This design was run with a modified .lib file in place of the original IHP SG13G2 PDK's. Gate delays, capacitances and power were changed (see the excerpt below), so these are not the results of the original IHP SG13G2. The PDK's .lef, .gds and wire RC files are unchanged.

File: config.mk
export PLATFORM = ihp-sg13g2
export DESIGN_NAME = hilo_unit
export DESIGN_NICKNAME = d
export VERILOG_FILES = /design/src/rtl/hilo_unit.sv
export SDC_FILE = /design/constraint.sdc
export NUM_CORES = 1
export LEC_CHECK = 0
export BUFFER_PORTS_ARGS = -buffer_cell sg13g2_buf_1
export CORE_ASPECT_RATIO = 0.5
export CORE_MARGIN = 18
export CORE_UTILIZATION = 32
export CTS_CLUSTER_SIZE = 4
export DETAILED_ROUTE_END_ITERATION = 7
export HOLD_SLACK_MARGIN = 0.06
export LIB_FILES = /design/modified/sg13g2_stdcell_typ_1p20V_25C.lib
export PLACE_DENSITY = 0.56
export SYNTH_ARGS = -nofsm -noshare
export SYNTH_HDL_FRONTEND = slang
export SYNTH_SLANG_ARGS = --single-unit
File: constraint.sdc
create_clock -name clk -period 3.6 [get_ports clk]
set_input_delay 0.36 -clock clk [delete_from_list [all_inputs] [get_ports clk]]
set_output_delay 0.36 -clock clk [all_outputs]
set_load 0.1 [all_outputs]
File: src/rtl/hilo_unit.sv
// hilo_unit: HI/LO register pair for the EX stage.
// Captures MULT products, services MTHI/MTLO, and runs a 32-iteration
// restoring divider for DIV/DIVU. HI/LO only change at an op's completion.
//
// state    | meaning
// ---------+--------------------------------------------------------------
// S_IDLE   | accepting ops; single-cycle ops and divide-by-zero finish here
// S_DIVIDE | restoring divide in flight, one quotient bit per cycle

module hilo_unit (
    input  logic        clk,
    input  logic        rst,
    input  logic        valid,
    input  logic [2:0]  op,
    input  logic [31:0] X,
    input  logic [31:0] Y,
    input  logic [31:0] mul_lo,
    input  logic [31:0] mul_hi,
    output logic [31:0] hi,
    output logic [31:0] lo,
    output logic        busy,
    output logic        done,
    output logic        div_zero
);

    typedef enum logic {
        S_IDLE   = 1'b0,
        S_DIVIDE = 1'b1
    } state_t;

    localparam logic [2:0] OP_MULT = 3'd1;
    localparam logic [2:0] OP_DIV  = 3'd2;
    localparam logic [2:0] OP_DIVU = 3'd3;
    localparam logic [2:0] OP_MTHI = 3'd4;
    localparam logic [2:0] OP_MTLO = 3'd5;

    state_t      state_q;
    logic [31:0] hi_q;
    logic [31:0] lo_q;
    logic        busy_q;
    logic        done_q;
    logic        div_zero_q;
    logic [5:0]  cnt_q;
    logic [32:0] rem_q;
    logic [31:0] quo_q;
    logic [31:0] dvs_q;
    logic        qneg_q;
    logic        rneg_q;

    // Step datapath and operand conditioning
    logic [32:0] rem_shift;
    logic        rem_ge;
    logic [32:0] rem_d;
    logic [31:0] quo_d;
    logic [31:0] quo_fix;
    logic [31:0] rem_fix;
    logic        x_neg;
    logic        y_neg;
    logic [31:0] x_mag;
    logic [31:0] y_mag;

    // One restoring iteration plus the final sign fix, and operand magnitudes
    always_comb begin
        rem_shift = {rem_q[31:0], quo_q[31]};
        // rem_q[32] set would mean the shifted value already exceeds any divisor
        rem_ge    = rem_q[32] | (rem_shift >= {1'b0, dvs_q});
        rem_d     = rem_ge ? (rem_shift - {1'b0, dvs_q}) : rem_shift;
        quo_d     = {quo_q[30:0], rem_ge};
        quo_fix   = qneg_q ? (~quo_d + 32'd1) : quo_d;
        rem_fix   = rneg_q ? (~rem_d[31:0] + 32'd1) : rem_d[31:0];

        x_neg     = (op == OP_DIV) & X[31];
        y_neg     = (op == OP_DIV) & Y[31];
        // 0x80000000 negates to itself, which is the correct unsigned magnitude
        x_mag     = x_neg ? (~X + 32'd1) : X;
        y_mag     = y_neg ? (~Y + 32'd1) : Y;
    end

    // Control FSM with all registered outputs and divider state
    always_ff @(posedge clk) begin
        if (rst) begin
            state_q    <= S_IDLE;
            hi_q       <= 32'd0;
            lo_q       <= 32'd0;
            busy_q     <= 1'b0;
            done_q     <= 1'b0;
            div_zero_q <= 1'b0;
            cnt_q      <= 6'd0;
            rem_q      <= 33'd0;
            quo_q      <= 32'd0;
            dvs_q      <= 32'd0;
            qneg_q     <= 1'b0;
            rneg_q     <= 1'b0;
        end else begin
            done_q     <= 1'b0;
            div_zero_q <= 1'b0;
            case (state_q)
                S_IDLE: begin
                    if (valid && !busy_q) begin
                        case (op)
                            OP_MULT: begin
                                hi_q <= mul_hi;
                                lo_q <= mul_lo;
                            end
                            OP_MTHI: hi_q <= X;
                            OP_MTLO: lo_q <= X;
                            OP_DIV, OP_DIVU: begin
                                if (Y == 32'd0) begin
                                    hi_q       <= X;
                                    lo_q       <= 32'hFFFF_FFFF;
                                    done_q     <= 1'b1;
                                    div_zero_q <= 1'b1;
                                end else begin
                                    quo_q   <= x_mag;
                                    dvs_q   <= y_mag;
                                    rem_q   <= 33'd0;
                                    qneg_q  <= x_neg ^ y_neg;
                                    rneg_q  <= x_neg;
                                    cnt_q   <= 6'd32;
                                    busy_q  <= 1'b1;
                                    state_q <= S_DIVIDE;
                                end
                            end
                            default: ;
                        endcase
                    end
                end
                S_DIVIDE: begin
                    rem_q <= rem_d;
                    quo_q <= quo_d;
                    cnt_q <= cnt_q - 6'd1;
                    if (cnt_q == 6'd1) begin
                        hi_q    <= rem_fix;
                        lo_q    <= quo_fix;
                        done_q  <= 1'b1;
                        busy_q  <= 1'b0;
                        state_q <= S_IDLE;
                    end
                end
                default: state_q <= S_IDLE;
            endcase
        end
    end

    assign hi       = hi_q;
    assign lo       = lo_q;
    assign busy     = busy_q;
    assign done     = done_q;
    assign div_zero = div_zero_q;

endmodule

File: ihp-sg13g2_excerpts/config.mk
# From ihp-sg13g2/config.mk (excerpt)
# The design's config.mk overrides what is set with ?=.
export DONT_USE_CELLS += \
sg13g2_lgcp_1 \
sg13g2_sighold \
sg13g2_slgcp_1 \
sg13g2_dfrbp_2
export IO_PLACER_V ?= Metal2
export IO_PLACER_H ?= Metal3
export MIN_ROUTING_LAYER    ?= Metal2
export MAX_ROUTING_LAYER    ?= Metal5
File: ihp-sg13g2_excerpts/tech.lef
# From ihp-sg13g2/lef/sg13g2_tech.lef (excerpt)
LAYER Metal2
  TYPE ROUTING ;
  DIRECTION VERTICAL ;
  PITCH 0.48 ;
  WIDTH 0.20 ;
END Metal2
LAYER Metal3
  TYPE ROUTING ;
  DIRECTION HORIZONTAL ;
  PITCH 0.42 ;
  WIDTH 0.20 ;
END Metal3
LAYER Metal4
  TYPE ROUTING ;
  DIRECTION VERTICAL ;
  PITCH 0.48 ;
  WIDTH 0.20 ;
END Metal4
LAYER Metal5
  TYPE ROUTING ;
  DIRECTION HORIZONTAL ;
  PITCH 0.42 ;
  WIDTH 0.20 ;
END Metal5
# From ihp-sg13g2/lef/sg13g2_stdcell.lef (excerpt)
SITE CoreSite
  CLASS CORE ;
  SIZE 0.48 BY 3.78 ;
END CoreSite
File: ihp-sg13g2_excerpts/setRC.tcl
# From ihp-sg13g2/setRC.tcl (excerpt)
# kohm/um and pF/um, for estimates until the routed wires are extracted.
set_layer_rc -layer Metal2 -resistance 2.53519E-03 -capacitance 1.69121E-04
set_layer_rc -layer Metal3 -resistance 1.54329E-03 -capacitance 1.82832E-04
set_layer_rc -layer Metal4 -resistance 6.31424E-04 -capacitance 1.66454E-04
set_layer_rc -layer Metal5 -resistance 6.84051E-04 -capacitance 8.57431E-05
set_wire_rc -signal -resistance 2.07259E-03 -capacitance 1.73072E-04
set_wire_rc -clock -resistance 2.48603E-03 -capacitance 1.44812E-04
File: ihp-sg13g2_excerpts/modified/cells.lib
/* modified .lib (not the original values) */
/* Excerpt of the modified library that the flow read. It holds, for a selection of cell families,
   the type with the most total area after synthesis (run 1). Some cells of the worst setup path
   after layout (run 1) are included. Some of that path's arcs have their delay table, with only the
   index points near the path's slews and loads. Where several tables fit an arc's edges, the
   slowest sets its delay; tables that set no delay on this path are left out. Further tables are
   examples, with their first few index points only. Everything else is left out. */
/* /design/modified/sg13g2_stdcell_typ_1p20V_25C.lib (modified) */
library (sg13g2_stdcell_typ_1p20V_25C) {
  delay_model : table_lookup;
  capacitive_load_unit (1,pf);
  leakage_power_unit : "1pW";
  time_unit : "1ns";
  voltage_unit : "1V";
  nom_voltage : 1.2;
  power_lut_template (POWER_7x7ds1) {
    variable_1 : input_transition_time;
    variable_2 : total_output_net_capacitance;
  }
  lu_table_template (TIMING_DELAY_7x7ds1) {
    variable_1 : input_net_transition;
    variable_2 : total_output_net_capacitance;
  }
  power_lut_template (passive_POWER_7x1ds1) {
    variable_1 : input_transition_time;
  }
  cell (sg13g2_a21oi_1) {
    area : 9.072;
    cell_leakage_power : 109.898;
    pin (Y) {
      direction : "output";
      function : "!((A1*A2)+B1)";
    }
    pin (A1) {
      direction : "input";
      capacitance : 0.00265225;
    }
    pin (A2) {
      direction : "input";
      capacitance : 0.00268355;
    }
    pin (B1) {
      direction : "input";
      capacitance : 0.0025329;
    }
  }
  cell (sg13g2_a221oi_1) {
    area : 14.5152;
    pin (Y) {
      direction : "output";
      function : "!((A1*A2)+(B1*B2)+C1)";
      timing () {
        related_pin : "C1";
        timing_sense : negative_unate;
        timing_type : combinational;
        when : "(!A1 * !A2 * B1 * !B2)";
        cell_rise (TIMING_DELAY_7x7ds1) {
          index_1 ("0.0186, 0.0966, 0.174");
          index_2 ("0.001, 0.0234");
          values ( \
            "0.060227, 0.225606", \
            "0.0883411, 0.257578", \
            "0.108199, 0.289325" \
          );
        }
      }
    }
    pin (A1) {
      direction : "input";
      capacitance : 0.00261056;
    }
    pin (A2) {
      direction : "input";
      capacitance : 0.00264217;
    }
    pin (B1) {
      direction : "input";
      capacitance : 0.00257359;
    }
    pin (B2) {
      direction : "input";
      capacitance : 0.00265812;
    }
    pin (C1) {
      direction : "input";
      capacitance : 0.00251319;
    }
  }
  cell (sg13g2_and2_1) {
    area : 9.072;
    cell_leakage_power : 172.013;
    pin (X) {
      direction : "output";
      function : "(A*B)";
      timing () {
        related_pin : "A";
        timing_sense : positive_unate;
        timing_type : combinational;
        cell_fall (TIMING_DELAY_7x7ds1) {
          index_1 ("0.0186, 0.0966, 0.174");
          index_2 ("0.001, 0.0234");
          values ( \
            "0.0546891, 0.108929", \
            "0.0872394, 0.142832", \
            "0.107527, 0.164674" \
          );
        }
      }
    }
    pin (A) {
      direction : "input";
      capacitance : 0.00233916;
    }
    pin (B) {
      direction : "input";
      capacitance : 0.00233323;
    }
  }
  cell (sg13g2_buf_1) {
    area : 7.2576;
    cell_leakage_power : 121.349;
    pin (X) {
      direction : "output";
      function : "A";
    }
    pin (A) {
      direction : "input";
      capacitance : 0.00174281;
    }
  }
  cell (sg13g2_buf_2) {
    area : 9.072;
    pin (X) {
      direction : "output";
      function : "A";
      timing () {
        related_pin : "A";
        timing_sense : positive_unate;
        timing_type : combinational;
        cell_fall (TIMING_DELAY_7x7ds1) {
          index_1 ("0.0186, 0.0966");
          index_2 ("0.001, 0.0468");
          values ( \
            "0.0567744, 0.113988", \
            "0.0905157, 0.148939" \
          );
        }
      }
    }
    pin (A) {
      direction : "input";
      capacitance : 0.00201683;
    }
  }
  cell (sg13g2_dfrbpq_1) {
    area : 48.9888;
    cell_leakage_power : 694.302;
    pin (Q) {
      direction : "output";
      function : "IQ";
      timing () {
        related_pin : "CLK";
        timing_sense : non_unate;
        timing_type : rising_edge;
        cell_rise (TIMING_DELAY_7x7ds1) {
          index_1 ("0.0186, 0.0966, 0.174");
          index_2 ("0.001, 0.0234, 0.039");
          values ( \
            "0.157875, 0.223772, 0.267521", \
            "0.195822, 0.262299, 0.306165", \
            "0.221748, 0.288102, 0.331958" \
          );
        }
      }
    }
    pin (CLK) {
      direction : "input";
      capacitance : 0.00268659;
      internal_power () {
        rise_power (passive_POWER_7x1ds1) {
          index_1 ("0.0186, 0.0966");
          values ( \
            "0.00751182, 0.00724914" \
          );
        }
      }
    }
    pin (D) {
      direction : "input";
      capacitance : 0.00137703;
    }
    pin (RESET_B) {
      direction : "input";
      capacitance : 0.00493406;
    }
    ff (IQ,IQN) {
      clear : "RESET_B'";
      clocked_on : "CLK";
      next_state : "D";
    }
  }
  cell (sg13g2_inv_1) {
    area : 5.4432;
    cell_leakage_power : 104.585;
    pin (Y) {
      direction : "output";
      function : "!(A)";
      timing () {
        related_pin : "A";
        timing_sense : negative_unate;
        timing_type : combinational;
        cell_rise (TIMING_DELAY_7x7ds1) {
          index_1 ("0.0186, 0.0966");
          index_2 ("0.001, 0.0234");
          values ( \
            "0.0213873, 0.0882928", \
            "0.0414267, 0.132474" \
          );
        }
      }
    }
    pin (A) {
      direction : "input";
      capacitance : 0.0026954;
    }
  }
  cell (sg13g2_mux2_1) {
    area : 18.144;
    cell_leakage_power : 307.924;
    pin (X) {
      direction : "output";
      function : "(!S*A0)+(S*A1)";
      timing () {
        related_pin : "A0";
        timing_sense : positive_unate;
        timing_type : combinational;
        cell_rise (TIMING_DELAY_7x7ds1) {
          index_1 ("0.0186, 0.0966, 0.174");
          index_2 ("0.001, 0.0234, 0.039");
          values ( \
            "0.0987584, 0.187037, 0.242526", \
            "0.143152, 0.231846, 0.287456", \
            "0.173361, 0.263172, 0.31896" \
          );
        }
      }
    }
    pin (A0) {
      direction : "input";
      capacitance : 0.00269713;
    }
    pin (A1) {
      direction : "input";
      capacitance : 0.00279807;
    }
    pin (S) {
      direction : "input";
      capacitance : 0.0048988;
    }
  }
  cell (sg13g2_nand2_1) {
    area : 7.2576;
    cell_leakage_power : 121.056;
    pin (Y) {
      direction : "output";
      function : "!(A*B)";
    }
    pin (A) {
      direction : "input";
      capacitance : 0.00207787;
    }
    pin (B) {
      direction : "input";
      capacitance : 0.00214425;
    }
  }
  cell (sg13g2_nand3b_1) {
    area : 12.7008;
    pin (Y) {
      direction : "output";
      function : "!(!A_N*B*C)";
      timing () {
        related_pin : "B";
        timing_sense : negative_unate;
        timing_type : combinational;
        cell_fall (TIMING_DELAY_7x7ds1) {
          index_1 ("0.0966, 0.174, 0.3294");
          index_2 ("0.001, 0.0234");
          values ( \
            "0.0721148, 0.201086", \
            "0.0872342, 0.228766", \
            "0.107945, 0.276541" \
          );
        }
      }
    }
    pin (A_N) {
      direction : "input";
      capacitance : 0.00160024;
    }
    pin (B) {
      direction : "input";
      capacitance : 0.00214062;
    }
    pin (C) {
      direction : "input";
      capacitance : 0.00215268;
    }
  }
  cell (sg13g2_nor2_1) {
    area : 7.2576;
    cell_leakage_power : 130.19;
    pin (Y) {
      direction : "output";
      function : "!(A+B)";
      internal_power () {
        related_pin : "B";
        rise_power (POWER_7x7ds1) {
          index_1 ("0.0186, 0.0966");
          index_2 ("0.001, 0.0234");
          values ( \
            "0.00242614, 0.00287993", \
            "0.00233554, 0.00260482" \
          );
        }
      }
    }
    pin (A) {
      direction : "input";
      capacitance : 0.00279743;
    }
    pin (B) {
      direction : "input";
      capacitance : 0.00268554;
    }
  }
  cell (sg13g2_nor4_2) {
    area : 21.7728;
    pin (Y) {
      direction : "output";
      function : "!(A+B+C+D)";
      timing () {
        related_pin : "A";
        timing_sense : negative_unate;
        timing_type : combinational;
        cell_rise (TIMING_DELAY_7x7ds1) {
          index_1 ("0.0186, 0.0966");
          index_2 ("0.001, 0.0468");
          values ( \
            "0.0900752, 0.312752", \
            "0.110695, 0.333817" \
          );
        }
      }
    }
    pin (A) {
      direction : "input";
      capacitance : 0.00529817;
    }
    pin (B) {
      direction : "input";
      capacitance : 0.00525979;
    }
    pin (C) {
      direction : "input";
      capacitance : 0.0052183;
    }
    pin (D) {
      direction : "input";
      capacitance : 0.00509125;
    }
  }
  cell (sg13g2_o21ai_1) {
    area : 9.072;
    cell_leakage_power : 148.169;
    pin (Y) {
      direction : "output";
      function : "!((A1+A2)*B1)";
      timing () {
        related_pin : "B1";
        timing_sense : negative_unate;
        timing_type : combinational;
        when : "(!A1 * A2)";
        cell_fall (TIMING_DELAY_7x7ds1) {
          index_1 ("0.174, 0.3294");
          index_2 ("0.001, 0.0234");
          values ( \
            "0.0866755, 0.276135", \
            "0.106305, 0.348481" \
          );
        }
      }
    }
    pin (A1) {
      direction : "input";
      capacitance : 0.00273096;
    }
    pin (A2) {
      direction : "input";
      capacitance : 0.00270589;
    }
    pin (B1) {
      direction : "input";
      capacitance : 0.0025998;
    }
  }
  cell (sg13g2_or2_1) {
    area : 9.072;
    cell_leakage_power : 229.79;
    pin (X) {
      direction : "output";
      function : "(A+B)";
    }
    pin (A) {
      direction : "input";
      capacitance : 0.00182687;
    }
    pin (B) {
      direction : "input";
      capacitance : 0.00169987;
    }
  }
  cell (sg13g2_or4_1) {
    area : 14.5152;
    pin (X) {
      direction : "output";
      function : "(A+B+C+D)";
      timing () {
        related_pin : "D";
        timing_sense : positive_unate;
        timing_type : combinational;
        cell_fall (TIMING_DELAY_7x7ds1) {
          index_1 ("0.0186, 0.0966, 0.174");
          index_2 ("0.001, 0.0234");
          values ( \
            "0.106945, 0.172854", \
            "0.126598, 0.192776", \
            "0.144816, 0.211297" \
          );
        }
      }
    }
    pin (A) {
      direction : "input";
      capacitance : 0.00191501;
    }
    pin (B) {
      direction : "input";
      capacitance : 0.00184789;
    }
    pin (C) {
      direction : "input";
      capacitance : 0.00182365;
    }
    pin (D) {
      direction : "input";
      capacitance : 0.00176289;
    }
  }
  cell (sg13g2_tiehi) {
    area : 7.2576;
    cell_leakage_power : 92.3251;
    pin (L_HI) {
      direction : "output";
      function : "1";
    }
  }
  cell (sg13g2_xnor2_1) {
    area : 14.5152;
    cell_leakage_power : 296.046;
    pin (Y) {
      direction : "output";
      function : "!(A^B)";
      timing () {
        related_pin : "A";
        timing_sense : non_unate;
        timing_type : combinational;
        cell_rise (TIMING_DELAY_7x7ds1) {
          index_1 ("0.0186, 0.0966");
          index_2 ("0.001, 0.0234, 0.039");
          values ( \
            "0.041341, 0.141675, 0.210024", \
            "0.0622727, 0.166123, 0.234748" \
          );
        }
      }
      internal_power () {
        related_pin : "B";
        rise_power (POWER_7x7ds1) {
          index_1 ("0.0186, 0.0966");
          index_2 ("0.001, 0.0234");
          values ( \
            "0.00811375, 0.00808003", \
            "0.00776982, 0.00793062" \
          );
        }
      }
    }
    pin (A) {
      direction : "input";
      capacitance : 0.00404769;
    }
    pin (B) {
      direction : "input";
      capacitance : 0.00366358;
    }
  }
}
The following results are with the modified .lib, not the original.
# Use of the excerpt's cells after synthesis (run 1)
synth_cells_by_type:
  columns: ["lib_cell", "n", "total_area_um2"]
  rows:
  - ["dfrbpq_1", 173, 8475.1]
  - ["nor2_1", 260, 1887.0]
  - ["xnor2_1", 126, 1828.9]
  - ["buf_1", 251, 1821.7]
  - ["a21oi_1", 200, 1814.4]
  - ["nand2_1", 213, 1545.9]
  - ["o21ai_1", 146, 1324.5]
  - ["a221oi_1", 43, 624.2]
  - ["inv_1", 59, 321.1]
  - ["mux2_1", 15, 272.2]
  - ["buf_2", 29, 263.1]
  - ["or2_1", 27, 244.9]
  - ["and2_1", 26, 235.9]
  - ["or4_1", 12, 174.2]
  - ["nand3b_1", 11, 139.7]
  - ["nor4_2", 6, 130.6]
  - ["tiehi", 1, 7.3]
  - ["types not in the excerpt (20)", 475, 5340.8]
  - ["all cells", 2073, 26451.3]

# Worst setup path after layout (run 1), arc by arc
# Extracted parasitics: loads include the wires, and delays are computed at the effective capacitance, not at the whole load.
layout_launch:
  kind: "in2reg"
  port_arrival_ns: 0.3600
layout_path_arcs:
  columns: ["lib_cell", "arc", "edges", "wire_delay_in_ns", "in_slew_ns", "output_load_pF", "arc_delay_ns", "t_out_ns"]
  rows:
  - ["buf_1", "A->X", "fall->fall", 0.0000, 0.0000, 0.0200, 0.0848, 0.4448]
  - ["nor4_2", "A->Y", "fall->rise", 0.0002, 0.0646, 0.0097, 0.1446, 0.5896]
  - ["and4_1", "D->X", "rise->rise", 0.0001, 0.1140, 0.0201, 0.2357, 0.8254]
  - ["nand4_1", "D->Y", "rise->fall", 0.0004, 0.1012, 0.0117, 0.1746, 1.0004]
  - ["or4_1", "D->X", "fall->fall", 0.0002, 0.1417, 0.0127, 0.1717, 1.1724]
  - ["nor4_2", "D->Y", "fall->rise", 0.0002, 0.0555, 0.0154, 0.1307, 1.3033]
  - ["nand3b_1", "C->Y", "rise->fall", 0.0003, 0.1492, 0.0123, 0.1525, 1.4561]
  - ["nor4_2", "D->Y", "fall->rise", 0.0001, 0.1160, 0.0102, 0.1193, 1.5754]
  - ["nand3_1", "C->Y", "rise->fall", 0.0000, 0.1221, 0.0249, 0.2148, 1.7902]
  - ["nor4_2", "D->Y", "fall->rise", 0.0007, 0.1995, 0.0241, 0.2078, 1.9987]
  - ["nand3b_1", "B->Y", "rise->fall", 0.0003, 0.2146, 0.0155, 0.1888, 2.1878]
  - ["or3_1", "B->X", "fall->fall", 0.0002, 0.1503, 0.0162, 0.1687, 2.3567]
  - ["and2_1", "A->X", "fall->fall", 0.0004, 0.0574, 0.0126, 0.0993, 2.4564]
  - ["o21ai_1", "A2->Y", "fall->rise", 0.0000, 0.0479, 0.0123, 0.2094, 2.6658]
  - ["o21ai_1", "B1->Y", "rise->fall", 0.0002, 0.2149, 0.0031, 0.1106, 2.7767]
  - ["buf_2", "A->X", "fall->fall", 0.0000, 0.0857, 0.0137, 0.1019, 2.8786]
  - ["buf_1", "A->X", "fall->fall", 0.0003, 0.0324, 0.0225, 0.1035, 2.9824]
  - ["buf_1", "A->X", "fall->fall", 0.0007, 0.0722, 0.0351, 0.1460, 3.1290]
  - ["buf_1", "A->X", "fall->fall", 0.0010, 0.1063, 0.0279, 0.1438, 3.2738]
  - ["a221oi_1", "C1->Y", "fall->rise", 0.0002, 0.0862, 0.0034, 0.1029, 3.3770]
  - ["a21oi_1", "B1->Y", "rise->fall", 0.0000, 0.1124, 0.0033, 0.0541, 3.4311]
  - ["nor2_1", "B->Y", "fall->rise", 0.0000, 0.0488, 0.0046, 0.0536, 3.4847]
layout_capture:
  arrival_ns: 3.4847
  required_ns: 3.7264
  path_slack_ns: 0.2417

The following results are with the modified .lib, not the original.
==> results_dict.tcl, run 1 <==
set metrics [dict create \
    status "finished, violations left" \
    violations "fanout limit" \
    synth_flop_cell "dfrbpq_1" \
    reg2regPathDepth 19 \
    drc 0 \
    vias 14600 \
    layout_commonest_cell "buf_1" \
    antenna_left 0 \
    drive_above_1_share 0.0328 \
    power_density_nw_per_um2 220 \
    hold_viol_final 0 \
    slew_violations 0 \
    htreeDepth 5 \
    dpl-instance-area_sq_um 27800 \
    area_delta_synth_final_pct 14.1 \
    cp_slowest_cell "and4_1" \
    startpoint_type "primary input" \
    finalSetupViolations 0 \
    worstSetupPathType "in2reg" \
    antenna_found_initial 0 \
    core-area_sq_um 81400 \
    max-slew-margin-rel 0.812 \
    synth_area_per_cell_sq_um 12.8 \
    yosysWarningCount 1 \
    vdd_drop_max_mv 5.58 \
    multi_input_area_sq_um 14900 \
    crit_arrival_ns 3.48 \
    netlist_area_sq_um 26500 \
    register_area_sq_um 8480 \
    dp_hpwl_mm 59.9 \
    gp_congestion 0.492 \
    grt_usage 0.0870 \
    first_global_vias 14500 \
    ys_types 37 \
    tightest_slew_ns 0.472 \
    post_cts_resized 0 \
    rsz0062_at_grt "false" \
    cp_max_fo 7 \
    fillCellCount 5382 \
    max-cap-violations 0 \
    final_area_sq_um 30200 \
    die_height_um 239 \
    io_buffers 200 \
    initial_core_util 0.325 \
    grt_overflow_total 0 \
    hold_depth 2 \
    required_ns 3.73 \
    post-route-min-period_ns 3.36 \
    metal3_length_mm 30.1 \
    drv_fanout 1 \
    p_leak_nw 5150 \
    p_total_mw 6.65 \
    io_pins 201 \
    wl_per_cell_um 30.5 \
    wl_metal4_mm 3.11 \
    ys_ff_latch 173 \
    max_stage_delay_ns 0.24 \
    taps 0 \
    cts.sinks 173 \
    r2r_slack_ns 0.25 \
    mostFrequentLayoutCells "buf_1 (383), nor2_1 (260), nand2_1 (213)" \
    cts.clk_slew.worst_paths_ns 0.02 \
    dieArea_sq_um 106000 \
    cts_buffers 49 \
    clockRootBuffer "buf_16" \
    grt_pass1_wl_mm 106 \
    yosysSeqAreaShare 0.320 \
    fmax_mhz 298 \
    cts_tree "built" \
    antenna_cells 0 \
    drtPass1Iterations 5 \
    wl_metal2_mm 39.3 \
    hp-class "reg2reg" \
    finClkSkew_ns 0.00475 \
    drt_iter0_drc 894 \
    period_share 0.933 \
    fin_nets 2502 \
    crit_chain "buf_1, nor4_2, and4_1, nand4_1, or4_1, nor4_2, nand3b_1, nor4_2, nand3_1, nor4_2, nand3b_1, or3_1, and2_1, o21ai_1, o21ai_1, buf_2, buf_1, buf_1, buf_1, a221oi_1, a21oi_1, nor2_1" \
    placementRows 53 \
    netlist_instances 2073 \
    cts_hold_buf 0 \
    clk_path_buf_depth 3 \
    tns_ns 0 \
    vias_per_cell 6.15 \
    cts_setup_buffers 0 \
    critPathCaptureType "register" \
    dieWidth_um 443 \
    grt_max_degree 17 \
    drt-total-wl_mm 72.6 \
    clk_latency_ns 0.25 \
]
[cell families after synthesis]
group / after synthesis / share of synthesized area
AO/OA/AOI/OAI: 473 / 0.178
XOR/XNOR: 184 / 0.101
buffers and inverters: 376 / 0.116
flip-flops: 173 / 0.320
multiplexers: 15 / 0.0103
other: 1 / 0.000274
AND/OR/NAND/NOR: 851 / 0.274
[worst paths after layout]
kind / from / endpoint
setup / recovery: Y[0] / lo[27]
hold reg to reg: hi[6] / hi[6]
hold / removal: hi[6] / hi[6]
setup reg to reg: dvs_q[0] / hi[29]
[sequential cells by signal (all words and copies together), names as in the netlist]
signal,flops
qneg_q,1
rem_q,33
lo,32
div_zero,1
hi,32
rneg_q,1
quo_q,32
done,1
busy,1
cnt_q,6
state_q,1
dvs_q,32
[critical path: cells and delay by family]
kind	cells	cell delay, ns
and+or+nand+nor	13	2.05
AOI/OAI and AO/OA	4	0.47
buffers and inverters	5	0.57
[power by group]
| part | internal (mW) | switching (mW) | total [mW] |
|---|---|---|---|
| sequential | 1.86 | 0.0575 | 1.92 |
| combinational | 0.526 | 1.05 | 1.58 |
| clock | 2.42 | 0.721 | 3.14 |
| total | 4.81 | 1.83 | 6.65 |
[cells in the mapped netlist, drive strengths merged (14+ instances only)]
cell,n,area share
buf,316,0.10
nor2,260,0.071
nand2,213,0.058
a21oi,201,0.069
dfrbpq,173,0.32
o21ai,146,0.050
xnor2,126,0.069
a22oi,69,0.028
nor3,67,0.023
nand2b,65,0.022
inv,60,0.012
xor2,58,0.032
nand3,47,0.016
nor2b,45,0.016
a221oi,43,0.024
nor4,31,0.015
or2,27,0.0093
and2,26,0.0089
nand4,19,0.0078
mux2,15,0.010
a21o,14,0.0067
[per-stage QoR]
stage          setup slack, ns   util  hold WS (ns)  std cells
3_3_place_gp            0.0704  0.341         0.282       2314
5_1_grt                0.00811  0.371         0.296       2379
4_1_cts                  0.249  0.371         0.288       2376
2_1_floorplan            0.576      -         0.279       2245
3_5_place_dp            0.0108  0.341         0.282       2314
6_report                 0.242  0.371         0.287       2379
[layer usage]
metal,global-route usage,vias to the layer above,part of all wire
Metal3,0.134,349,0.42
Metal5,0.000223,-,0.00070
Metal1,-,7432,-
Metal4,0.00258,6,0.043
Metal2,0.220,6845,0.54
[area by class of cell]
type,instances,area share
multi-input combinational,1523,0.493
timing repair buffer,388,0.0936
inverter,60,0.0109
sequential,173,0.281
tie,173,0.0416
clock buffer,62,0.0799
Note: power is estimated with default switching activity, not from simulation.
==> inputs of run 2 (changes only) <==
Clock period 3.6 ns to 3.3 ns, I/O delays scaled along.
The following results are with the modified .lib, not the original.
==> results_dict.tcl, run 2 (synthesis results as in run 1) <==
set metrics [dict create \
    initial_core_util 0.325 \
    max_stage_delay_ns 0.27 \
    dp_slack_ns -0.0302 \
    cts.sinks 173 \
    io_buffers 200 \
    cts_buffers 49 \
    first_global_vias 14500 \
    metal3_length_mm 30.8 \
    antenna_cells 0 \
    drive_above_1_share 0.0407 \
    gp_congestion 0.480 \
    fmax_mhz 325 \
    final_util 0.379 \
    p_leak_nw 5090 \
    crit_family "simple AND/OR/NAND/NOR gates" \
    layout_setup_ws_ns 0.226 \
    hp-class "in2reg" \
    power_density_nw_per_um2 238 \
    clockRootBuffer "buf_16" \
    crit_top_cell "o21ai_1" \
    wl_metal4_mm 3.46 \
    wl_metal2_mm 39.3 \
    grt_usage 0.0877 \
    final_cells 2459 \
    grt_max_degree 17 \
    final_area_sq_um 30800 \
    grt_pass1_wl_mm 107 \
    drt-total-wl_mm 73.5 \
    cts.clk_slew.worst_paths_ns 0.02 \
    layout_commonest_cell "buf_1" \
    dp.cells 2386 \
    mostFrequentLayoutCells "buf_1 (447), nor2_1 (260), nand2_1 (213)" \
    top_register "rem_q" \
    taps 0 \
    dp_hpwl_mm 60.9 \
    whs_ns 0.282 \
    tightest_slew_ns 0.443 \
    startpoint_type "register" \
    status "finished, violations left" \
    cts_tree "built" \
    core-area_sq_um 81400 \
    worst-path-buf-inv 3 \
    post-route-min-period_ns 3.07 \
    wl_per_cell_um 29.9 \
    antenna_found_initial 0 \
    drv_fanout 1 \
    max-slew-margin-rel 0.823 \
    critPathCaptureType "register" \
    cts_hold_buf 0 \
    die_height_um 239 \
    period_share 0.932 \
    max-cap-violations 0 \
    cp_slowest_cell "mux2_1" \
    dieWidth_um 443 \
    area_delta_synth_final_pct 16.5 \
    dieArea_sq_um 106000 \
    largest_register_ffs 33 \
    required_ns 3.43 \
    tns_ns 0 \
    drt_iter0_drc 813 \
    violations "fanout limit" \
    slew_violations 0 \
    p_total_mw 7.35 \
    finalSetupViolations 0 \
    drc 0 \
    io_pins 201 \
    finClkSkew_ns 0.00559 \
    placementRows 53 \
    antenna_left 0 \
    vias 14800 \
    htreeDepth 5 \
    cp_max_fo 5 \
    rsz0062_at_grt "true" \
    hold_viol_final 0 \
    worstSetupPathType "reg2reg" \
    dpl-instance-area_sq_um 28300 \
    vdd_drop_max_mv 8.05 \
    crit_chain "nand2b_1, a221oi_1, buf_2, buf_1, o21ai_1, buf_1, and3_1, o21ai_1, nand3_1, xnor2_1, and3_1, a221oi_1, or4_1, nor4_2, and4_1, nand3_1, o21ai_1, mux2_1, a21oi_2, nor3_2" \
    fin_nets 2582 \
    clk_path_buf_depth 3 \
    vias_per_cell 6.02 \
    drtPass1Iterations 4 \
    grt_overflow_total 0 \
    clk_latency_ns 0.25 \
    crit_arrival_ns 3.20 \
]
[run 2: cell types whose count changed in the layout (fill, tap and decap cells not counted), sizes merged]
cell / previous run / this run
buf: 450 / 530
[run 2: layout make-up]
type	count	area (sq um)
tie	173	1260
fill	5362	50500
inverter	60	330
timing repair buffer	468	3430
clock buffer	62	2410
multi-input combinational	1523	14900
sequential	173	8480
[run 2: where the power goes]
part | internal, mW | switching (mW)
registers | 2.03 | 0.0599
logic | 0.661 | 1.17
clock network | 2.64 | 0.779
[run 2: per-layer routing]
metal   part of all wire  vias to the layer above  global-route usage
Metal5           0.00015                        -                   0
Metal4             0.047                        4             0.00488
Metal3              0.42                      401               0.136
Metal2              0.53                     6813               0.219
Metal1                 -                     7589                   -
[run 2: final timing paths]
check | startpoint | endpoint | slack, ns | depth (start not counted)
setup / recovery | dvs_q[5] | hi[29] | 0.23 | 20
hold / removal | Y[27] | dvs_q[27] | 0.28 | 4
setup reg to reg | dvs_q[5] | hi[29] | 0.23 | 20
hold reg to reg | hi[0] | hi[0] | 0.29 | 2
[run 2: worst register-to-register path, stage by stage, from the launching register on]
cell	delay, ns
dfrbpq_1	0.22
nand2b_1	0.10
a221oi_1	0.16
buf_2	0.12
buf_1	0.08
o21ai_1	0.13
buf_1	0.09
and3_1	0.12
o21ai_1	0.18
nand3_1	0.18
xnor2_1	0.08
and3_1	0.13
a221oi_1	0.10
or4_1	0.22
nor4_2	0.14
and4_1	0.18
nand3_1	0.09
o21ai_1	0.23
mux2_1	0.27
a21oi_2	0.10
nor3_2	0.04
[run 2: timing repair]
item	CTS	global route
setup endpoints to repair	0	3
resized for setup	0	6
setup buffers	0	11
